### config.mk
export PLATFORM = asap7
export DESIGN_NAME = upct_target_encoder
export DESIGN_NICKNAME = d
export VERILOG_FILES = /design/src/rtl/upct_target_encoder.sv
export SDC_FILE = /design/constraint.sdc
export NUM_CORES = 1
export LEC_CHECK = 0
export BUFFER_PORTS_ARGS = -buffer_cell BUFx2_ASAP7_75t_R
export CORE_ASPECT_RATIO = 0.75
export CORE_UTILIZATION = 30
export CORNER = TC
export CTS_CLUSTER_SIZE = 24
export DETAILED_ROUTE_END_ITERATION = 7
export GPL_TIMING_DRIVEN = 1
export SLEW_MARGIN = 20
export SYNTH_ARGS = -nofsm -noshare
export SYNTH_HDL_FRONTEND = slang
export SYNTH_SLANG_ARGS = --single-unit
### constraint.sdc
# times in ps, capacitances in fF
create_clock -name CLK -period 310 [get_ports CLK]
set_input_delay 46.5 -clock CLK [delete_from_list [all_inputs] [get_ports CLK]]
set_output_delay 46.5 -clock CLK [all_outputs]
set_load 3 [all_outputs]
### src/rtl/upct_target_encoder.sv
// Turns full-PC branch targets into (upct index, lower PC, tag) via a 2-entry request FIFO and upct lookup.
// Optional same-upper-PC shortcut that skips the upct lookup: define UPCT_TARGET_ENCODER_BYPASS_EN.
module upct_target_encoder #(
  parameter int LOG_UPCT_ENTRIES = 3,
  parameter int UPPER_PC_WIDTH   = 19,
  parameter int TAG_WIDTH        = 8,
  localparam int LOWER_PC_WIDTH  = 31 - UPPER_PC_WIDTH
) (
  input  logic                        CLK,
  input  logic                        nRST,
  input  logic                        i_req_valid,
  output logic                        o_req_ready,
  input  logic [31:0]                 i_req_target_PC,
  input  logic [TAG_WIDTH-1:0]        i_req_tag,
  output logic                        o_update0_valid,
  output logic [31:0]                 o_update0_start_full_PC,
  input  logic [LOG_UPCT_ENTRIES-1:0] i_update1_upct_index,
  output logic                        o_cmp_valid,
  input  logic                        i_cmp_ready,
  output logic [LOG_UPCT_ENTRIES-1:0] o_cmp_upct_index,
  output logic [LOWER_PC_WIDTH-1:0]   o_cmp_lower_PC,
  output logic [TAG_WIDTH-1:0]        o_cmp_tag
);

  typedef enum logic [1:0] {S_IDLE, S_UPD, S_WAIT, S_OUT} state_t;

  state_t                      r_state;
  logic [31:0]                 r_fifo_pc  [2];
  logic [TAG_WIDTH-1:0]        r_fifo_tag [2];
  logic                        r_wr_ptr;
  logic                        r_rd_ptr;
  logic [1:0]                  r_count;
  logic                        r_req_ready;
  logic [LOG_UPCT_ENTRIES-1:0] r_index;
  logic                        r_update0_valid;
  logic [31:0]                 r_update0_pc;
  logic                        r_cmp_valid;
  logic [LOWER_PC_WIDTH-1:0]   r_cmp_lower;
  logic [TAG_WIDTH-1:0]        r_cmp_tag;

  logic                        w_push;
  logic                        w_pop;
  logic                        w_dispatch;
  logic [1:0]                  w_count_after_pop;
  logic [1:0]                  w_count_next;
  logic                        w_next_head_valid;
  logic [31:0]                 w_next_head_pc;
  logic [TAG_WIDTH-1:0]        w_next_head_tag;
  logic                        w_bypass_hit;
  logic [LOG_UPCT_ENTRIES-1:0] w_bypass_index;

  assign w_push            = i_req_valid & r_req_ready;
  assign w_pop             = (r_state == S_OUT) & i_cmp_ready;
  assign w_dispatch        = (r_state == S_IDLE) | w_pop;
  assign w_count_after_pop = r_count - {1'b0, w_pop};
  assign w_count_next      = w_count_after_pop + {1'b0, w_push};

  // Head as it will be after this cycle's pop/push; an empty FIFO hands over the incoming request.
  assign w_next_head_valid = (w_count_after_pop != 2'd0) | w_push;
  assign w_next_head_pc    = (w_count_after_pop != 2'd0) ? r_fifo_pc[r_rd_ptr ^ w_pop]  : i_req_target_PC;
  assign w_next_head_tag   = (w_count_after_pop != 2'd0) ? r_fifo_tag[r_rd_ptr ^ w_pop] : i_req_tag;

  always_ff @(posedge CLK or negedge nRST) begin
    if (!nRST) begin
      for (int i = 0; i < 2; i++) begin
        r_fifo_pc[i]  <= '0;
        r_fifo_tag[i] <= '0;
      end
      r_wr_ptr    <= 1'b0;
      r_rd_ptr    <= 1'b0;
      r_count     <= 2'd0;
      r_req_ready <= 1'b0;
    end else begin
      if (w_push) begin
        r_fifo_pc[r_wr_ptr]  <= i_req_target_PC;
        r_fifo_tag[r_wr_ptr] <= i_req_tag;
        r_wr_ptr             <= ~r_wr_ptr;
      end
      if (w_pop) begin
        r_rd_ptr <= ~r_rd_ptr;
      end
      r_count     <= w_count_next;
      // Registered from the post-update count, so a pop never frees the slot within the same cycle.
      r_req_ready <= (w_count_next != 2'd2);
    end
  end

`ifdef UPCT_TARGET_ENCODER_BYPASS_EN
  logic [UPPER_PC_WIDTH-1:0]   r_last_upper;
  logic [LOG_UPCT_ENTRIES-1:0] r_last_index;
  logic                        r_last_valid;

  always_ff @(posedge CLK or negedge nRST) begin
    if (!nRST) begin
      r_last_upper <= '0;
      r_last_index <= '0;
      r_last_valid <= 1'b0;
    end else if (r_state == S_WAIT) begin
      r_last_upper <= r_fifo_pc[r_rd_ptr][31:32-UPPER_PC_WIDTH];
      r_last_index <= i_update1_upct_index;
      r_last_valid <= 1'b1;
    end
  end

  assign w_bypass_hit   = r_last_valid & (w_next_head_pc[31:32-UPPER_PC_WIDTH] == r_last_upper);
  assign w_bypass_index = r_last_index;
`else
  assign w_bypass_hit   = 1'b0;
  assign w_bypass_index = '0;
`endif

  always_ff @(posedge CLK or negedge nRST) begin
    if (!nRST) begin
      r_state         <= S_IDLE;
      r_index         <= '0;
      r_update0_valid <= 1'b0;
      r_update0_pc    <= '0;
      r_cmp_valid     <= 1'b0;
      r_cmp_lower     <= '0;
      r_cmp_tag       <= '0;
    end else begin
      r_update0_valid <= 1'b0;
      r_update0_pc    <= '0;
      unique case (r_state)
        S_UPD: begin
          r_state <= S_WAIT;
        end
        S_WAIT: begin
          r_index     <= i_update1_upct_index;
          r_cmp_valid <= 1'b1;
          r_cmp_lower <= r_fifo_pc[r_rd_ptr][LOWER_PC_WIDTH:1];
          r_cmp_tag   <= r_fifo_tag[r_rd_ptr];
          r_state     <= S_OUT;
        end
        default: begin
          // IDLE, or OUT being accepted: pick the path for the next head; OUT otherwise holds.
          if (w_dispatch) begin
            r_cmp_valid <= 1'b0;
            r_index     <= '0;
            r_cmp_lower <= '0;
            r_cmp_tag   <= '0;
            if (!w_next_head_valid) begin
              r_state <= S_IDLE;
            end else if (w_bypass_hit) begin
              r_state     <= S_OUT;
              r_index     <= w_bypass_index;
              r_cmp_valid <= 1'b1;
              r_cmp_lower <= w_next_head_pc[LOWER_PC_WIDTH:1];
              r_cmp_tag   <= w_next_head_tag;
            end else begin
              r_state         <= S_UPD;
              r_update0_valid <= 1'b1;
              r_update0_pc    <= w_next_head_pc;
            end
          end
        end
      endcase
    end
  end

  assign o_req_ready             = r_req_ready;
  assign o_update0_valid         = r_update0_valid;
  assign o_update0_start_full_PC = r_update0_pc;
  assign o_cmp_valid             = r_cmp_valid;
  assign o_cmp_upct_index        = r_index;
  assign o_cmp_lower_PC          = r_cmp_lower;
  assign o_cmp_tag               = r_cmp_tag;

endmodule
* After elaboration in Yosys (flattened, before gate mapping)
Index checks and enable logic that the tools add are counted.
** Word-level totals
- Register bits after elaboration :: 144
- Bits in latches :: 0
- RAM bits :: 0
- Memory bits (read-only) :: 0
- Bits of input ports :: 47
- Output and inout port bits :: 58
- Word-level logic and storage cells :: 76
- Memories :: 0
** Cells by class
- Add/subtract/negate cells :: 2
- Multipliers :: 0
- Div/mod/pow operators :: 0
- $lt $le $gt $ge :: 4
- Equality and inequality tests :: 4
- Shift-type cells :: 0
- Multiplexer cells :: 33
- Bitwise gates (word level) :: 11
- Reductions and logical operators :: 7
** Operators by type and width (count)
- $mux W32 :: 8
- $bwmux W64 :: 1
- $mux W8 :: 5
- $mux W13 :: 3
- $demux W32 S1 :: 1
- $pmux W12 S2 :: 1
- $bwmux W16 :: 1
- $pmux W8 S2 :: 1
- $mux W12 :: 1
- $demux W8 S1 :: 1
- $ge A2 B2 Y1 const B :: 3
- $not A1 Y2 :: 3
- $pmux W3 S2 :: 1
- $mux W1 :: 5
- $eq A2 B2 Y1 const B :: 2
- $pmux W2 S2 :: 1
- $reduce_bool A2 Y1 :: 2
- $mux W3 :: 1
- $not A1 Y1 :: 3
- $reduce_bool A3 Y1 :: 1
- $add A2 B1 Y2 :: 1
- $and A1 B1 Y1 :: 2
- $eq A2 B1 Y1 const B :: 1
- $logic_not A2 Y1 :: 1
- 10 further kinds :: 11

* Longest topological paths before layout
Gate-level depths: netlist of run 1.
- Depth in word-level cells :: 11
- Depth in mapped cells :: 7
- Mapped depth without buffers :: 6

* Least setup slack after synthesis of run 1
No wires, ideal clock.
- Path type :: reg-to-reg
- Start :: register r_state[0]
- End :: register r_update0_pc[10], in the netlist o_update0_start_full_PC[10]
- Data arrival time :: 248.4 ps
- Data required time :: 288.3 ps
- Slack :: 40.0 ps
- Cell stages (with the launch flop) :: 7
- Buffers on the path :: 1
- Period minus slack after synthesis :: 270.0 ps
- Path through :: DFFASRHQNx1 INVx2 AND3x4 XNOR2x2 BUFx3 NAND2x1 AO32x1
** Between the ends
- Cells in the longest elaborated chain, start to end :: 11
- Elaborated cells between the ends (all ways) :: 19
- Classes of those cells :: 1 x add/sub; 3 x eq/ne; 7 x mux; 5 x bitwise; 3 x reduce/logical
** RTL lines
- from (decl) :: RTL line 27 : state_t r_state;
- from (signal assigned) :: RTL line 114 : r_state <= S_IDLE;
- from (signal assigned) :: RTL line 126 : r_state <= S_WAIT;
- from (signal assigned) :: RTL line 133 : r_state <= S_OUT;
- $eq A2 B2 Y1 :: RTL line 53 : assign w_pop = (r_state == S_OUT) & i_cmp_ready;
- $and A1 B1 Y1 :: RTL line 53
- $xor A1 B1 Y1
- $not A1 Y2
- $mux W32 (not written as such) (3 in a row) :: RTL line 60 : assign w_next_head_pc = (w_count_after_pop != 2'd0) ? r_fifo_pc[r_rd_ptr ^ w_pop] : i_req_target_PC;
- $mux W32 :: RTL line 60
- $mux W32 :: RTL line 142 : if (!w_next_head_valid) begin
- $mux W32 :: RTL line 137 : if (w_dispatch) begin
- $mux W32 * :: RTL line 124 : unique case (r_state)
- to (signal assigned) :: RTL line 153 : r_update0_pc <= w_next_head_pc;
- to (decl) :: RTL line 36 : logic [31:0] r_update0_pc;
Every way passes the cells marked *; elsewhere a longest branch is shown, timed or not. The select of a mux whose other input is x is not followed.
A chain may end at the register's enable or synchronous reset.

* Worst setup path after layout of run 1
- Start :: register r_state[1]
- End :: register r_update0_pc[18], in the netlist o_update0_start_full_PC[18]
Same word-level chain as after synthesis.

==> metrics.csv, run 1 <==
stage;metric;value;unit
timing;finalMaxSlewViolations;0;
worst_setup_path;critPathMaxFanout;16;
synthesis;synth_area_per_cell;0.157;um^2
worst_setup_path;critical_path_arrival;361;ps
synthesis;synth-compound-area-share;0.149;
layout;final_util;0.397;
synthesis;synth_fa_ha_area_frac;0;
timing;min_period_over_period;0.919;
timing;setup_viol;0;
timing;finalHoldViolCount;0;
routing;drcViolationCount;0;
power_and_ir_drop;power.ir.vdd_worst;9430;uV
timing;setup-tns-final;0;ps
placed_design;dp_worst_setup_slack;32.1;ps
timing;rsz_0062_raised_after_global_routing;false;
die;rows;56;
worst_setup_path;worst_setup_path_start_kind;register;
clock_network;post_cts_resize_count;0;
synthesis;postSynthRegisterBits;144;
layout;post_route_cells_drive_above_1_share;0.275;
clock_network;cts_tree;built;
timing;finalWorstPathRequiredPeriod;285;ps
clock_network;clock_latency;86;ps
die;start_util;0.305;
routing;routedWlPerCell;1.99;um
placed_design;portBuffers;104;
global_route;grt_pass1_wl;3310;um
timing;slew_limit_headroom;0.497;
synthesis;synth_simple_gate_area_share;0.191;
routing;route.m4.wl;184;um
global_route;track_usage;0.0683;
power_and_ir_drop;power_per_cell_area;22500;nW/um^2
die;die_area;389;um^2
synthesis;mappedNetlistArea;93.9;um^2
clock_network;cts_htree_levels;4;
layout;finalNetCount;985;
routing;dr_wl_m3;965;um
flow_run;timing.max_cap.violations;0;
layout;layoutNonFillerInstCount;1063;
timing;timing_worst_slew_pin_value;161;ps
layout;mostFrequentLayoutCell;BUFx2;
synthesis;synth_xor_xnor_area_share;0.0102;
worst_setup_path;worst_setup_path_end_kind;register;
placed_design;finalWeightedCongestion;0.524;
min_path;hp-class;input pin to async pin;
layout;num-fill-cells;1537;
synthesis;synth.distinct_cells;20;
worst_setup_path;ws_path_type;register to register;
synthesis;postSynth.asyncResetShare;1.00;
global_route;grt_start_max_net_pins;81;
layout;areaGrowthSynthToFinish;30.1;%
routing;wirelength;2120;um
power_and_ir_drop;p_leak;76.0;nW
routing;drt.antenna.violating_nets;0;
timing;worst_slack;25.1;ps
routing;drt-pass1-iter-count;4;
die;coreArea;308;um^2
routing;route.vias.total;6768;
placed_design;place_inst;937;
outcome;outcome;complete, no violations;
worst_setup_path;worst-r2r-cell-count;7;
synthesis;sequential_fraction_of_the_synthesis_area;0.581;
timing;fmax;3510;MHz
worst_setup_path;required;387;ps
routing;1st_iter_drt_viols;73;
die;chipWidth;22.4;um
routing;route.layer.m2.wl;911;um
global_route;gr-total-overflow;0;
layout;mostFrequentLayoutCells;BUFx2 (198), DFFASRHQNx1 (144), TIEHIx1 (144);
timing;fin_worst_skew;5.50;ps
clock_network;clock-root-buffer;BUFx4;
clock_network;cts-root-to-sink-buffers;2;
clock_network;cts.sinks;144;
synthesis;syn_inst;599;
die;i_o_pins;105;
layout;num_antenna_cells;0;
clock_network;clock_pin_slew_reported_for_the_worst_setup_and_hold_paths_after_clock_tree_synthesis;16;ps
synthesis;dominant_combinational_cell_family_by_area_after_synthesis;simple AND/OR/NAND/NOR gates;
routing;vias_per_cell;6.37;
die;die_y;17.3;um
global_route;first_global_vias;6137;
synthesis;yosysWarningCount;1;
clock_network;total_clock_buffers_created_by_cts;17;
placed_design;dpl.hpwl;1310;um
synthesis;primary_ff_master_synth;DFFASRHQNx1;
==> path summary, 6_finish.rpt <==
check                             startpoint                          end  slack [ps]
min in group CLK                i_req_tag[2]                r_fifo_tag[2]          16
max in group asynchronous               nRST                r_fifo_pc[41]         229
hold reg to reg            o_cmp_lower_PC[5]            o_cmp_lower_PC[5]          67
hold / removal                          nRST                r_fifo_pc[31]           4
setup / recovery                  r_state[1]  o_update0_start_full_PC[18]          25
setup reg to reg                  r_state[1]  o_update0_start_full_PC[18]          25
==> layer usage <==
metal  up-vias  part of all wire  track usage
M1        2506                 -            -
M2        3783              0.43        0.169
M3         403              0.46        0.123
M4          76             0.087       0.0263
M5           0             0.028       0.0197
M6           0                 0            0
M7           -                 0            0
==> critical path, stage by stage, from the launching register on <==
cell,delay [ps]
DFFASRHQNx1,68
INVx3,19
AND3x4,34
XNOR2x2,43
INVx4,28
BUFx6f,35
NAND2x1,10
AO32x1,29
==> timing repair <==
| action | CTS | global route |
|---|---|---|
| hold buffers | 90 | 4 |
| setup buffers | 0 | 0 |
| endpoints found under the hold margin | 147 | 7 |
==> cells by family (layout without fill, tap and decap cells) <==
kind of cell,count (synthesis),count (layout)
AOI/OAI and AO/OA,141,141
and+or+nand+nor,204,204
xor gates and xnor gates,6,6
DFF,144,144
other,1,144
buffers and inverters,103,312
==> sequential cells by signal, summed over array words and instances (netlist names) <==
register and cells:
r_state 2, r_fifo_pc 64, o_cmp_tag 8, o_update0_start_full_PC 32
r_wr_ptr 1, o_req_ready 1, r_count 2, o_cmp_lower_PC 12
r_fifo_tag 16, r_rd_ptr 1, o_cmp_upct_index 3, o_cmp_valid 1
o_update0_valid 1
==> cell type report <==
class | count | area, um^2 | area share
inverters | 65 | 2.95 | 0.0241
well taps | 112 | 3.27 | 0.0267
clock buffers | 27 | 5.19 | 0.0425
repair buffers | 215 | 16.5 | 0.135
clock inverters | 5 | 0.408 | 0.00334
multi-input cells | 351 | 33.0 | 0.270
tie cells | 144 | 6.30 | 0.0515
flip-flops and latches | 144 | 54.6 | 0.447
==> per-stage QoR <==
step	area [um^2]	hold WS [ps]	power [W]
finish	122	4.41	0.00274
global route	122	1.15	0.00285
CTS	122	0.220	0.00276
detailed placement	110	66.8	0.00217
global placement	110	66.9	0.00217
floorplan	100	25.3	0.00199
==> synth_stat cells, types with 2 or more instances <==
cell type / number / area (um^2)
AND2x2: 2 / 0.175
AND3x1: 5 / 0.437
AO21x1: 82 / 7.17
AO32x1: 57 / 6.65
BUFx12f: 3 / 0.787
BUFx2: 32 / 2.33
BUFx3: 3 / 0.262
DFFASRHQNx1: 144 / 54.6
INVx1: 61 / 2.67
INVx2: 2 / 0.117
NAND2x1: 108 / 9.45
NOR2x1: 82 / 7.17
OA21x2: 2 / 0.204
OR3x1: 5 / 0.437
XNOR2x2: 6 / 0.962
==> power by group <==
part,internal [W],switching (W)
combinational,0.000518,0.000647
sequential,0.000830,0.000184
clock,0.000348,0.000216
total,0.00170,0.00105
Note: power is estimated with default switching activity, not from simulation.
==> run 2: changes to the inputs <==
--- a/config.mk
+++ b/config.mk
@@ -7,6 +7,7 @@
 export LEC_CHECK = 0
 export BUFFER_PORTS_ARGS = -buffer_cell BUFx2_ASAP7_75t_R
 export CORE_ASPECT_RATIO = 0.75
+export CORE_MARGIN = 1.5
 export CORE_UTILIZATION = 30
 export CORNER = TC
 export CTS_CLUSTER_SIZE = 24
==> metrics.csv, run 2 (synthesized netlist as in run 1, its figures left out) <==
stage;metric;value;unit;change
clock_network;clock_pin_slew_reported_for_the_worst_setup_and_hold_paths_after_clock_tree_synthesis;16;ps;about the same
worst_setup_path;critPathSlowestCell;DFFASRHQNx1;;
routing;route.vias.total;6729;;-0.58%
flow_run;timing.max_cap.violations;0;;unchanged
power_and_ir_drop;power_per_cell_area;22300;nW/um^2;-0.68%
min_path;hp-class;input pin to async pin;;
global_route;gr-total-overflow;0;;unchanged
worst_setup_path;critPathMaxFanout;32;;+16
timing;fin_worst_skew;5.89;ps;+0.386 ps
power_and_ir_drop;share_of_total_power_in_sequential_cells;0.374;;+0.004
timing;timing_worst_slew_pin_value;126;ps;-35.2 ps
timing;setup-tns-final;0;ps;unchanged
die;coreArea;309;um^2;+0.27%
power_and_ir_drop;sw_frac_of_total;0.388;;+0.00625
routing;1st_iter_drt_viols;179;;+150%
worst_setup_path;ws_path_type;register to register;;
global_route;grt_start_max_net_pins;81;;unchanged
layout;finalNetCount;978;;-0.71%
die;chipWidth;23.4;um;+4.5%
placed_design;portBuffers;104;;unchanged
routing;drt-pass1-iter-count;3;;-1
global_route;first_global_vias;6138;;+0.016%
placed_design;place_inst;933;;-0.43%
die;i_o_pins;105;;unchanged
power_and_ir_drop;power_after_layout;0.00270;W;-1.5%
worst_setup_path;reg2reg_setup_slack;26;ps;about the same
layout;num_antenna_cells;0;;unchanged
layout;layoutNonFillerInstCount;1056;;-0.66%
timing;rsz_0062_raised_after_global_routing;false;;
clock_network;clock_latency;85;ps;about the same
placed_design;finalWeightedCongestion;0.528;;+0.82%
routing;drcViolationCount;0;;unchanged
clock_network;cts-root-to-sink-buffers;2;;unchanged
clock_network;post_cts_resize_count;0;;unchanged
timing;fmax;3520;MHz;+0.36%
worst_setup_path;path_cells;INVx3 > AND3x4 > XNOR2x2 > BUFx6f > NAND2x1 > AO32x1;;
layout;register_containing_the_most_flip_flops_in_the_final_layout;r_fifo_pc;;
die;die_area;429;um^2;+10%
layout;largest_reg_flops;64;;unchanged
routing;wirelength;2160;um;+1.9%
worst_setup_path;crit_path_max_incr_delay;68;ps;about the same
clock_network;cts.sinks;144;;unchanged
clock_network;total_clock_buffers_created_by_cts;17;;unchanged
placed_design;dpl.hpwl;1320;um;+0.80%
power_and_ir_drop;power.ir.vdd_worst;8170;uV;-13%
placed_design;place_area;109;um^2;-0.43%
timing;min_period_over_period;0.916;;-0.00326
layout;areaGrowthSynthToFinish;29.0;%;
power_and_ir_drop;p_leak;74.6;nW;-1.8%
power_and_ir_drop;p_clk_frac;0.198;;-0.008
worst_setup_path;required;373;ps;-14 ps
timing;final_hold_slack;4.69;ps;+0.284 ps
power_and_ir_drop;p_int;0.00165;W;-2.5%
power_and_ir_drop;pwr-share-comb;0.427;;+0.002
die;die_y;18.3;um;+5.8%
routing;vias_per_cell;6.37;;about the same
worst_setup_path;worst_setup_path_start_kind;register;;
routing;routedWlPerCell;2.05;um;+2.6%
clock_network;clock-root-buffer;BUFx4;;
routing;drt.antenna.violating_nets;0;;unchanged
worst_setup_path;worst_setup_path_end_kind;register;;
layout;post-route-cell-area;121;um^2;-0.84%
clock_network;cts_tree;built;;
timing;setup_viol;0;;unchanged
timing;slew_limit_headroom;0.607;;+0.110
clock_network;cts_htree_levels;4;;unchanged
global_route;track_usage;0.0615;;-0.00682
worst_setup_path;critical_path_arrival;347;ps;-15 ps
die;rows;56;;unchanged
layout;post_route_cells_drive_above_1_share;0.270;;-0.00537
global_route;grt_pass1_wl;3360;um;+1.4%
power_and_ir_drop;switching_power;0.00105;W;+0.11%
timing;finalWorstPathRequiredPeriod;284;ps;-1.01 ps
die;start_util;0.304;;-0.000807
layout;mostFrequentLayoutCell;BUFx2;;
timing;finalMaxSlewViolations;0;;unchanged
timing;finalHoldViolCount;0;;unchanged
outcome;outcome;complete, no violations;;
layout;mostFrequentLayoutCells;BUFx2 (197), DFFASRHQNx1 (144), TIEHIx1 (144);;
-- run 2: through the flow --
step / setup slack [ps] / util
after floorplan: 40.0 / -
after global placement: 34.1 / 0.354
after detailed placement: 31.0 / 0.354
after CTS: 28.6 / 0.389
after global routing: 19.0 / 0.393
final: 26.1 / 0.393
-- run 2: timing repair --
item | 4_1_cts | 5_1_grt
endpoints found under the hold margin | 154 | 34
hold buffers | 76 | 15
setup buffers | 0 | 0
-- run 2: critical path: cells and delay by family, from the launching register on --
kind	cells	cell delay, ps
AND/OR/NAND/NOR	2	57
flip-flops	1	68
XOR/XNOR	1	43
AO/OA/AOI/OAI	1	27
buffers and inverters	2	58
-- run 2: power groups by stage --
stage | Clock [W] | Sequential (W) | Combinational (W)
floorplan | 0 | 0.00101 | 0.000987
global placement | 0 | 0.00103 | 0.00113
detailed placement | 0 | 0.00102 | 0.00114
CTS | 0.000543 | 0.00101 | 0.00116
global route | 0.000562 | 0.00103 | 0.00122
finish | 0.000536 | 0.00101 | 0.00115
-- run 2: cell type report --
class                      count  area [um^2]
tie                          144         6.30
timing repair buffer         208         15.8
multi-input combinational    351         33.0
sequential                   144         54.6
tap                          112         3.27
inverter                      65         2.95
clock buffer                  26         4.75
fill                        1553          187
clock inverter                 6        0.510
-- run 2: worst paths after layout --
kind | from | end | depth (start not counted)
worst max-delay path | r_state[1] | o_update0_start_full_PC[7] | 6
worst min-delay path | nRST | r_fifo_pc[43] | 3
worst max register to register | r_state[1] | o_update0_start_full_PC[7] | 6
worst min register to register | o_cmp_lower_PC[9] | o_cmp_lower_PC[9] | 2
max in group asynchronous | nRST | r_fifo_pc[36] | 4
min in group CLK | i_req_target_PC[3] | o_update0_start_full_PC[3] | 3
-- run 2: layer usage --
metal  up-vias  track usage  wire length [um]
M5           0       0.0176                64
M6           0            0                 0
M3         411        0.116              1020
M4          70       0.0218               197
M2        3756        0.147               882
M1        2492            -                 -
M7           -            0                 0
==> run 3: changes to the inputs <==
--- a/config.mk
+++ b/config.mk
@@ -6,7 +6,6 @@
 export NUM_CORES = 1
 export LEC_CHECK = 0
 export BUFFER_PORTS_ARGS = -buffer_cell BUFx2_ASAP7_75t_R
-export CORE_ASPECT_RATIO = 0.75
 export CORE_MARGIN = 1.5
 export CORE_UTILIZATION = 30
 export CORNER = TC
==> constraint.sdc (replaced) <==
# times in ps, capacitances in fF
create_clock -name CLK -period 250 [get_ports CLK]
set_input_delay 37.5 -clock CLK [delete_from_list [all_inputs] [get_ports CLK]]
set_output_delay 37.5 -clock CLK [all_outputs]
set_load 3 [all_outputs]
==> metrics.csv, run 3 (synthesized netlist as in run 1, its figures left out) <==
stage;metric;value;unit;change
clock_network;clock_pin_slew_reported_for_the_worst_setup_and_hold_paths_after_clock_tree_synthesis;18;ps;+2 ps
routing;route.vias.total;6754;;+0.37%
clock_network;cts-root-to-sink-buffers;2;;unchanged
worst_setup_path;path_cells;INVx2 > AND3x4 > XNOR2x2 > INVx4 > BUFx6f > NAND2x1 > AO32x1;;
routing;drcViolationCount;0;;unchanged
die;die_y;20.7;um;+13%
clock_network;total_clock_buffers_created_by_cts;17;;unchanged
worst_setup_path;critical_path_arrival;332;ps;-15 ps
timing;timing_worst_slew_pin_value;110;ps;-15.4 ps
min_path;hp-class;input pin to register;;
routing;routedWlPerCell;1.94;um;-5.0%
die;start_util;0.303;;-0.00125
layout;num_antenna_cells;0;;unchanged
placed_design;dpl.hpwl;1440;um;+9.1%
worst_setup_path;worst_setup_path_start_kind;register;;
worst_setup_path;reg2reg_setup_slack;-5;ps;-31 ps
timing;finalHoldViolCount;0;;unchanged
global_route;gr-total-overflow;0;;unchanged
global_route;track_usage;0.0609;;-0.000542
die;die_area;428;um^2;-0.25%
power_and_ir_drop;p_clk_frac;0.187;;-0.011
routing;1st_iter_drt_viols;109;;-39%
worst_setup_path;critPathCapture;o_update0_start_full_PC[30];;
layout;mostFrequentLayoutCells;BUFx2 (193), DFFASRHQNx1 (144), TIEHIx1 (144);;
timing;slew_limit_headroom;0.655;;+0.0481
timing;fin_worst_skew;5.93;ps;+0.0396 ps
worst_setup_path;regToRegStartpoint;r_state[0];;
worst_setup_path;worst_setup_path_end_kind;register;;
clock_network;cts_tree;built;;
worst_setup_path;critical_path.startpoint;r_state[0];;
layout;finalNetCount;1002;;+2.5%
timing;rsz_0062_raised_after_global_routing;true;;
layout;final_util;0.402;;+0.00968
timing;fmax;3920;MHz;+11%
layout;largest_reg_flops;64;;unchanged
global_route;grt_pass1_wl;3310;um;-1.3%
worst_setup_path;crit-reg2reg-capture;o_update0_start_full_PC[30];;
routing;wirelength;2140;um;-1.2%
power_and_ir_drop;p_leak;79.2;nW;+6.1%
worst_setup_path;crit_path_max_incr_delay;66;ps;-3 ps
placed_design;finalWeightedCongestion;0.524;;-0.78%
timing;finalWorstPathRequiredPeriod;255;ps;-28.7 ps
die;coreArea;310;um^2;+0.41%
layout;mostFrequentLayoutCell;BUFx2;;
flow_run;timing.max_cap.violations;0;;unchanged
worst_setup_path;critPathSlowestCell;DFFASRHQNx1;;
placed_design;dp_worst_setup_slack;-1.91;ps;-32.9 ps
power_and_ir_drop;share_of_total_power_in_sequential_cells;0.360;;-0.014
die;chipWidth;20.7;um;-12%
timing;finalMaxSlewViolations;0;;unchanged
worst_setup_path;required;326;ps;-46 ps
worst_setup_path;ws_path_type;register to register;;
routing;vias_per_cell;6.15;;-3.5%
power_and_ir_drop;power_per_cell_area;28000;nW/um^2;+25%
worst_setup_path;critPathMaxFanout;6;;-81%
timing;min_period_over_period;1.02;;+0.105
power_and_ir_drop;pwr-share-comb;0.453;;+0.026
clock_network;cts.sinks;144;;unchanged
timing;setup_viol;32;;+32
global_route;first_global_vias;6280;;+2.3%
power_and_ir_drop;sw_frac_of_total;0.386;;-0.00171
routing;drt.antenna.violating_nets;0;;unchanged
global_route;grt_start_max_net_pins;43;;-47%
die;i_o_pins;105;;unchanged
worst_setup_path;worst-r2r-cell-count;7;;+1
clock_network;cts_htree_levels;4;;unchanged
clock_network;clock_latency;86;ps;about the same
placed_design;portBuffers;104;;unchanged
routing;drt-pass1-iter-count;2;;-1
layout;areaGrowthSynthToFinish;32.7;%;
die;rows;65;;+16%
layout;post_route_cells_drive_above_1_share;0.291;;+0.0212
layout;register_containing_the_most_flip_flops_in_the_final_layout;r_fifo_pc;;
outcome;outcome;finished with violations;;
power_and_ir_drop;p_int;0.00214;W;+29%
clock_network;clock-root-buffer;BUFx4;;
power_and_ir_drop;switching_power;0.00135;W;+29%
timing;worst_slack;-5.20;ps;-31.3 ps
outcome;violations_in_the_final_reports;setup timing;;
power_and_ir_drop;power.ir.vdd_worst;8470;uV;+3.7%
[run 3: changes by cell type in the layout (fill, tap and decap cells not counted), moves of 3 or more]
cell / previous run / this run
BUFx3: 7 / 20
BUFx2: 197 / 193
BUFx10: 22 / 19
BUFx6f: 4 / 16
[run 3: cell type report]
type,instances,area [um^2]
Timing Repair Buffer,232,18.8
Inverter,65,2.95
Sequential cell,144,54.6
Tap cell,130,3.79
Clock inverter,10,0.904
Fill cell,1592,185
Multi-Input combinational cell,351,33.1
Tie cell,144,6.30
Clock buffer,22,4.23
[run 3: worst min-delay path by stage]
stage	start	endpoint	slack, ps	cells after the start
finish	i_req_target_PC[28]	o_update0_start_full_PC[28]	5	4
global route	i_req_target_PC[21]	o_update0_start_full_PC[21]	2	4
floorplan	nRST	o_cmp_lower_PC[0]	16	0
global placement	nRST	r_fifo_pc[17]	57	1
detailed placement	nRST	r_fifo_pc[17]	57	1
CTS	i_req_tag[4]	r_fifo_tag[4]	3	4
[run 3: worst max-delay path, delay by kind of cell (launching register included)]
family | cells | cell delay (ps)
compound gates | 1 | 29
xor+xnor | 1 | 48
buf+inv | 3 | 61
flops | 1 | 66
simple gates | 2 | 39
[run 3: per-layer routing]
metal  routed length [um]  vias up  track usage
M1                      -     2540            -
M2                    907     3813        0.142
M3                    994      328        0.119
M4                    154       73       0.0168
M5                     78        0       0.0212
M6                      0        0            0
M7                      0        -            0
[run 3: timing repair]
action | CTS | global route
resized for setup | 4 | 2
hold buffers | 89 | 0
endpoints found under the hold margin | 139 | 0
pin swaps | 0 | 5
cloned | 0 | 0
setup buffers | 0 | 2
endpoints found under the setup margin | 26 | 32
[run 3: power groups by stage]
stage,combinational (W),sequential [W],clock [W]
after floorplan,0.00123,0.00125,0
after global placement,0.00151,0.00127,0
after detailed placement,0.00153,0.00127,0
after CTS,0.00157,0.00126,0.000662
after global routing,0.00167,0.00127,0.000683
final,0.00158,0.00126,0.000652
[run 3: per-stage QoR]
| step | hold WS [ps] | instance area (um^2) | TNS (ps) | power [W] | cells |
|---|---|---|---|---|---|
| after floorplan | 16.3 | 100 | -547 | 0.00248 | 742 |
| after global placement | 57.4 | 112 | 0 | 0.00278 | 975 |
| after detailed placement | 56.6 | 112 | -6.63 | 0.00280 | 975 |
| after CTS | 2.91 | 124 | -40.0 | 0.00349 | 1096 |
| after global routing | 2.35 | 125 | -323 | 0.00362 | 1098 |
| final | 5.40 | 125 | -106 | 0.00349 | 1098 |
